$ cat src/rtl/port_req_pkg.sv
// ---------------------------------------------------------------------------
// port_req_pkg
// Shared widths and types for the port_requester client initiator.
//   ADDR_W    cluster port address width
//   DATA_W    cluster port data width
//   TAG_W     request tag width
//   NUM_TAGS  number of outstanding requests (2**TAG_W)
//   CNT_W     width of the outstanding-request counter (holds 0..NUM_TAGS)
//   rob_entry_t  one reorder-buffer slot {alloc, done, wen, data}
// ---------------------------------------------------------------------------
package port_req_pkg;

   localparam int ADDR_W   = 12;
   localparam int DATA_W   = 16;
   localparam int TAG_W    = 2;
   localparam int NUM_TAGS = 2 ** TAG_W;
   localparam int CNT_W    = TAG_W + 1;

   typedef struct packed {
      logic              alloc;
      logic              done;
      logic              wen;
      logic [DATA_W-1:0] data;
   } rob_entry_t;

endpackage

$ cat src/rtl/tag_reorder_buffer.sv
// ---------------------------------------------------------------------------
// tag_reorder_buffer
// Tag-indexed reorder buffer. Entries are allocated in issue order by the
// parent, completed in any order by cluster responses, and retired strictly
// in issue order through the head port.
//   clk, reset              clock / async active-high reset
//   alloc_en/tag/wen        allocate slot <tag> for a read or write
//   cmpl_en/tag/data        cluster response for slot <tag>
//   head_valid/data/wen     oldest slot, valid once its response is in
//   head_pop                retire the oldest slot
//   tag_err                 sticky: response for a free or completed slot
// ---------------------------------------------------------------------------
module tag_reorder_buffer
   import port_req_pkg::*;
(
   input  logic              clk,
   input  logic              reset,
   input  logic              alloc_en,
   input  logic [TAG_W-1:0]  alloc_tag,
   input  logic              alloc_wen,
   input  logic              cmpl_en,
   input  logic [TAG_W-1:0]  cmpl_tag,
   input  logic [DATA_W-1:0] cmpl_data,
   output logic              head_valid,
   output logic [DATA_W-1:0] head_data,
   output logic              head_wen,
   input  logic              head_pop,
   output logic              tag_err
);

   rob_entry_t       rob [NUM_TAGS];
   logic [TAG_W-1:0] rptr;
   logic             cmpl_ok;

   // A response is legal only for a slot that is allocated and still waiting.
   // A response colliding with a fresh allocation of the same tag sees the
   // slot as free, so it is flagged and the allocation takes the slot.
   assign cmpl_ok = cmpl_en & rob[cmpl_tag].alloc & ~rob[cmpl_tag].done;

   assign head_valid = rob[rptr].done;
   assign head_data  = rob[rptr].data;
   assign head_wen   = rob[rptr].wen;

   always_ff @(posedge clk or posedge reset) begin
      if (reset) begin
         for (int i = 0; i < NUM_TAGS; i++) begin
            rob[i] <= '0;
         end
         rptr    <= '0;
         tag_err <= 1'b0;
      end else begin
         for (int i = 0; i < NUM_TAGS; i++) begin
            if (alloc_en && alloc_tag == TAG_W'(i)) begin
               rob[i] <= '{alloc: 1'b1, done: 1'b0, wen: alloc_wen, data: '0};
            end else if (head_pop && rptr == TAG_W'(i)) begin
               rob[i].alloc <= 1'b0;
               rob[i].done  <= 1'b0;
            end else if (cmpl_ok && cmpl_tag == TAG_W'(i)) begin
               rob[i].done <= 1'b1;
               // writes carry no read data back to the client
               rob[i].data <= rob[i].wen ? '0 : cmpl_data;
            end
         end
         if (head_pop) begin
            rptr <= rptr + 1'b1;
         end
         if (cmpl_en && !cmpl_ok) begin
            tag_err <= 1'b1;
         end
      end
   end

endmodule

$ cat src/rtl/port_requester.sv
// ---------------------------------------------------------------------------
// port_requester
// Client-side initiator for one port of the banked memory cluster. Accepts
// client requests over valid/ready, tags them, holds them on the cluster
// port while the cluster freezes its inputs, and returns responses to the
// client in issue order through tag_reorder_buffer.
//   clk, reset                         clock / async active-high reset
//   req_valid/ready/addr/wdata/wen     client request handshake
//   resp_valid/ready/rdata/wen         client response handshake
//   port_req_tag/addr/data/wen/valid   request driven to the cluster
//   freeze_inputs                      cluster is not taking a request
//   port_req_tag_in/data_in/valid_in   response from the cluster
//   tag_err                            sticky illegal-response flag
// ---------------------------------------------------------------------------
module port_requester
   import port_req_pkg::*;
(
   input  logic              clk,
   input  logic              reset,
   input  logic              req_valid,
   output logic              req_ready,
   input  logic [ADDR_W-1:0] req_addr,
   input  logic [DATA_W-1:0] req_wdata,
   input  logic              req_wen,
   output logic              resp_valid,
   input  logic              resp_ready,
   output logic [DATA_W-1:0] resp_rdata,
   output logic              resp_wen,
   output logic [TAG_W-1:0]  port_req_tag,
   output logic [ADDR_W-1:0] port_addr,
   output logic [DATA_W-1:0] port_data,
   output logic              port_wen,
   output logic              port_valid,
   input  logic              freeze_inputs,
   input  logic [TAG_W-1:0]  port_req_tag_in,
   input  logic [DATA_W-1:0] port_data_in,
   input  logic              port_valid_in,
   output logic              tag_err
);

   logic [TAG_W-1:0] iptr;
   logic [CNT_W-1:0] count;
   logic             hold_valid;
   logic             take;
   logic             accept;
   logic             retire;

   assign take       = hold_valid & ~freeze_inputs;
   assign port_valid = hold_valid;

   // Ready looks at freeze_inputs directly so a freshly released hold slot
   // can be refilled in the same cycle. The count term uses the registered
   // value, so a retire while full frees a slot only from the next cycle.
   // Ready is also kept low while reset is asserted so every output is 0.
   assign req_ready = ~reset & (count < CNT_W'(NUM_TAGS)) & (~hold_valid | take);
   assign accept    = req_valid & req_ready;
   assign retire    = resp_valid & resp_ready;

   always_ff @(posedge clk or posedge reset) begin
      if (reset) begin
         hold_valid   <= 1'b0;
         port_req_tag <= '0;
         port_addr    <= '0;
         port_data    <= '0;
         port_wen     <= 1'b0;
      end else if (accept) begin
         hold_valid   <= 1'b1;
         port_req_tag <= iptr;
         port_addr    <= req_addr;
         port_data    <= req_wdata;
         port_wen     <= req_wen;
      end else if (take) begin
         hold_valid   <= 1'b0;
      end
   end

   always_ff @(posedge clk or posedge reset) begin
      if (reset) begin
         iptr <= '0;
      end else if (accept) begin
         iptr <= iptr + 1'b1;
      end
   end

   always_ff @(posedge clk or posedge reset) begin
      if (reset) begin
         count <= '0;
      end else begin
         case ({accept, retire})
            2'b10:   count <= count + 1'b1;
            2'b01:   count <= count - 1'b1;
            default: count <= count;
         endcase
      end
   end

   tag_reorder_buffer u_rob (
      .clk        (clk),
      .reset      (reset),
      .alloc_en   (accept),
      .alloc_tag  (iptr),
      .alloc_wen  (req_wen),
      .cmpl_en    (port_valid_in),
      .cmpl_tag   (port_req_tag_in),
      .cmpl_data  (port_data_in),
      .head_valid (resp_valid),
      .head_data  (resp_rdata),
      .head_wen   (resp_wen),
      .head_pop   (retire),
      .tag_err    (tag_err)
   );

endmodule

$ cat config.mk
export PLATFORM = ihp-sg13g2
export DESIGN_NAME = port_requester
export DESIGN_NICKNAME = d
export VERILOG_FILES = /design/src/rtl/port_req_pkg.sv /design/src/rtl/tag_reorder_buffer.sv /design/src/rtl/port_requester.sv
export SDC_FILE = /design/constraint.sdc
export NUM_CORES = 1
export LEC_CHECK = 0
export BUFFER_PORTS_ARGS = -buffer_cell sg13g2_buf_2
export CAP_MARGIN = 0
export CORE_MARGIN = 22
export CORE_UTILIZATION = 47
export CTS_BUF_LIST = sg13g2_buf_4
export DETAILED_ROUTE_END_ITERATION = 10
export PLACE_DENSITY = 0.75
export SLEW_MARGIN = 20
export SYNTH_ARGS = -nofsm -noshare
export SYNTH_HDL_FRONTEND = slang
export SYNTH_SLANG_ARGS = --single-unit
export TNS_END_PERCENT = 10
$ cat constraint.sdc
create_clock -name clk -period 3.55 [get_ports clk]
set_clock_uncertainty 0.15 [all_clocks]
set_input_delay 0.355 -clock clk [delete_from_list [all_inputs] [get_ports clk]]
set_output_delay 0.355 -clock clk [all_outputs]
set_load 0.02 [all_outputs]
==> results.json <==
{
  "outcome": "complete, but fails checks",
  "violations": "max-fanout violations",
  "rows": 37,
  "grt_max_degree": 17,
  "hold_path_depth": 3,
  "top_layer": "Metal4",
  "synth-seq-area-share_pct": 58.7,
  "die_area_sq_um": 35200,
  "vias": 4210,
  "hold_class": "input pin to flip-flop",
  "finalNetCount": 719,
  "wl_um": 20100,
  "synthCells": 462,
  "pin_count": 105,
  "tritoncts": "done",
  "h-tree-depth": 5,
  "path_class": "flip-flop to output port",
  "cpPeakStageDelay_ns": 0.34,
  "min-delay-start": "port_data_in[10]",
  "synthDistinctLibCells": 32,
  "hold_end": "u_rob.rob[10]",
  "drv_fanout": 1,
  "reg2reg_depth": 6,
  "finalSetupTns_ns": 0,
  "wl_metal2_um": 10100,
  "cts_post_setup_buffers_inserted": 0,
  "cts.sinks": 116,
  "ant_nets": 0,
  "crit_path_start_kind": "flip-flop",
  "critPathBufInv": 3,
  "grt_pass1_wl_um": 30300,
  "synthToLayoutAreaGrowth_pct": 22.4,
  "syn_area_sq_um": 9680,
  "worst_path_most_repeated_cell": "buf_1",
  "avgSynthCellArea_sq_um": 20.9,
  "critPathTopFamily": "buffers and inverters",
  "metal3_length_um": 9400,
  "vdd_drop_max_v": 0.00770,
  "drcViolationCount": 0,
  "r2r-start": "count[2]",
  "setup_viol": 0,
  "drv_slew": 0,
  "io_buffers": 104,
  "insertedDiodeCount": 0,
  "die_x_um": 187,
  "p_per_area_nw_per_um2": 381,
  "taps": 0,
  "start_util_pct": 48.4,
  "fin_total_pwr_w": 0.00451,
  "syn_nets": 515,
  "tightest_slew_ns": 0.364,
  "rsz0062_at_grt": "false",
  "period_needed_ns": 2.02,
  "antenna_found_initial": 0,
  "relSlewSlack_pct": 85.5,
  "timing.fmax_mhz": 496,
  "cts_buffers": 49,
  "reg2reg_to": "port_data[1]",
  "ys_ff_latch": 116,
  "core_sq_um": 20000,
  "clk_path_buf_depth": 3,
  "grt_pass1_vias": 4369,
  "reg2reg_slack_ns": 1.79,
  "crit_fanout": 8,
  "cpMaxStageDelayCell": "dfrbpq_1",
  "die_h_um": 187,
  "firstDrtPassIters": 4,
  "worst_ep_required_time_ns": 3.04,
  "overflow": 0,
  "p_leak_nw": 597,
  "drive_gt1_share_pct": 24.1,
  "crit_chain": "buf_1 > buf_1 > mux4_1 > buf_2",
  "cp.arrival_ns": 1.51,
  "clock_latency_ns": 0.37,
  "postLayoutCoreUtil_pct": 59.2,
  "min_period_over_period_pct": 56.8,
  "grt_usage_pct": 7.38,
  "drv_cap": 0,
  "drt-initial-drc-count": 201,
  "hold_viol_final": 0,
  "viasPerCell": 6.23,
  "critPathCaptureType": "output port",
  "wl_metal4_um": 584,
  "clkSlewWorstSetupHoldPaths_ns": 0.04,
  "dp_hpwl_um": 14600,
  "yosys_warnings": 1,
  "synth_flop_cell": "dfrbpq_1",
  "place.gp.congestion": 0.586,
  "root_buffer": "buf_4",
  "wire_per_inst_um": 29.7
}
[final cells by class]
| cell class | count | area, sq um |
|---|---|---|
| fillers | 981 | 8160 |
| flip-flops and latches | 116 | 5680 |
| multi-input cells | 291 | 3440 |
| repair buffers | 189 | 1830 |
| clock buffers | 49 | 711 |
| inverters | 19 | 103 |
| clock inverters | 12 | 65.3 |
[registers in the layout, indices dropped and copies added, names as in the netlist]
| register | count |
|---|---|
| u_rob.rob | 76 |
| port_data | 16 |
| port_addr | 12 |
| count | 3 |
| iptr | 2 |
| port_req_tag | 2 |
| u_rob.rptr | 2 |
| port_valid | 1 |
| port_wen | 1 |
| u_rob.tag_err | 1 |
[routing by layer]
metal	up-vias	global-route usage, %
Metal5	-	0
Metal4	0	0.0252
Metal3	111	12.5
Metal2	1964	17.6
Metal1	2135	-
[placed cells by master, fill, tap and decap left out, types with 18 or more instances in the layout]
cell and n:
o21ai_1 39, nand2_1 39, mux2_1 34, inv_1 31, buf_2 105, buf_1 54
mux4_1 18, a21oi_1 37, nor3_1 36, dfrbpq_1 116, nor2_1 40, buf_4 49
dlygate4sd3_1 30
[synth_stat cells, types with 5 or more instances]
library cell / count / area share, %
a21o_1: 5 / 0.66
nand3_1: 5 / 0.47
nand3b_1: 5 / 0.66
nor2_1: 40 / 3.0
nand2_1: 39 / 2.9
nand2_2: 5 / 0.56
buf_1: 9 / 0.68
mux2_1: 34 / 6.4
buf_4: 5 / 0.75
a21oi_1: 37 / 3.5
nand2b_1: 5 / 0.47
nor3_1: 36 / 3.4
mux4_1: 18 / 7.1
dfrbpq_1: 116 / 59
o21ai_1: 39 / 3.7
buf_8: 5 / 1.2
inv_1: 19 / 1.1
buf_2: 16 / 1.5
[per-stage QoR]
step | worst slack (ns) | std cells | hold slack [ns] | area [sq um]
5_1_grt | 1.43 | 676 | 0.0342 | 11800
3_5_place_dp | 1.68 | 585 | 0.128 | 10600
4_1_cts | 1.52 | 647 | 0.00659 | 11400
2_1_floorplan | 0.848 | 462 | 0.112 | 9680
6_report | 1.53 | 676 | 0.0651 | 11800
3_3_place_gp | 1.74 | 585 | 0.122 | 10600
[worst max path at each step]
stage                  startpoint              to  slack, ns  cells after the start
finish              u_rob.rptr[0]  resp_rdata[13]       1.53                      4
floorplan                   reset        count[0]       0.85                      1
detailed placement          reset    port_data[6]       1.68                      7
CTS                 u_rob.rptr[0]  resp_rdata[13]       1.52                      4
global route        u_rob.rptr[0]  resp_rdata[13]       1.43                      4
global placement            reset    port_data[8]       1.74                      7
[cells by family (layout without fill, tap and decap cells)]
| family | after synthesis | after routing | share of synthesized area, % |
|---|---|---|---|
| muxes | 52 | 52 | 13.5 |
| AOI/OAI and AO/OA | 84 | 84 | 8.19 |
| buffers and inverters | 55 | 269 | 5.68 |
| DFF | 116 | 116 | 58.7 |
| xor gates and xnor gates | 5 | 5 | 0.750 |
| and+or+nand+nor | 150 | 150 | 13.2 |
[power by group]
group	internal, W	switching [W]
Clock	0.000512	0.000364
Combinational	0.000558	0.000504
Sequential	0.00237	0.000200
Total	0.00344	0.00107
[tightest hold or removal path, stage by stage]
cell     delay (ns)
buf_2          0.06
inv_1          0.07
o21ai_1        0.07
[timing repair]
| item | CTS | global route |
|---|---|---|
| hold buffers | 1 | 29 |
| resized for setup | 0 | 0 |
| endpoints found under the hold margin | 1 | 29 |
No activity file was read; power rests on OpenSTA's default activity.
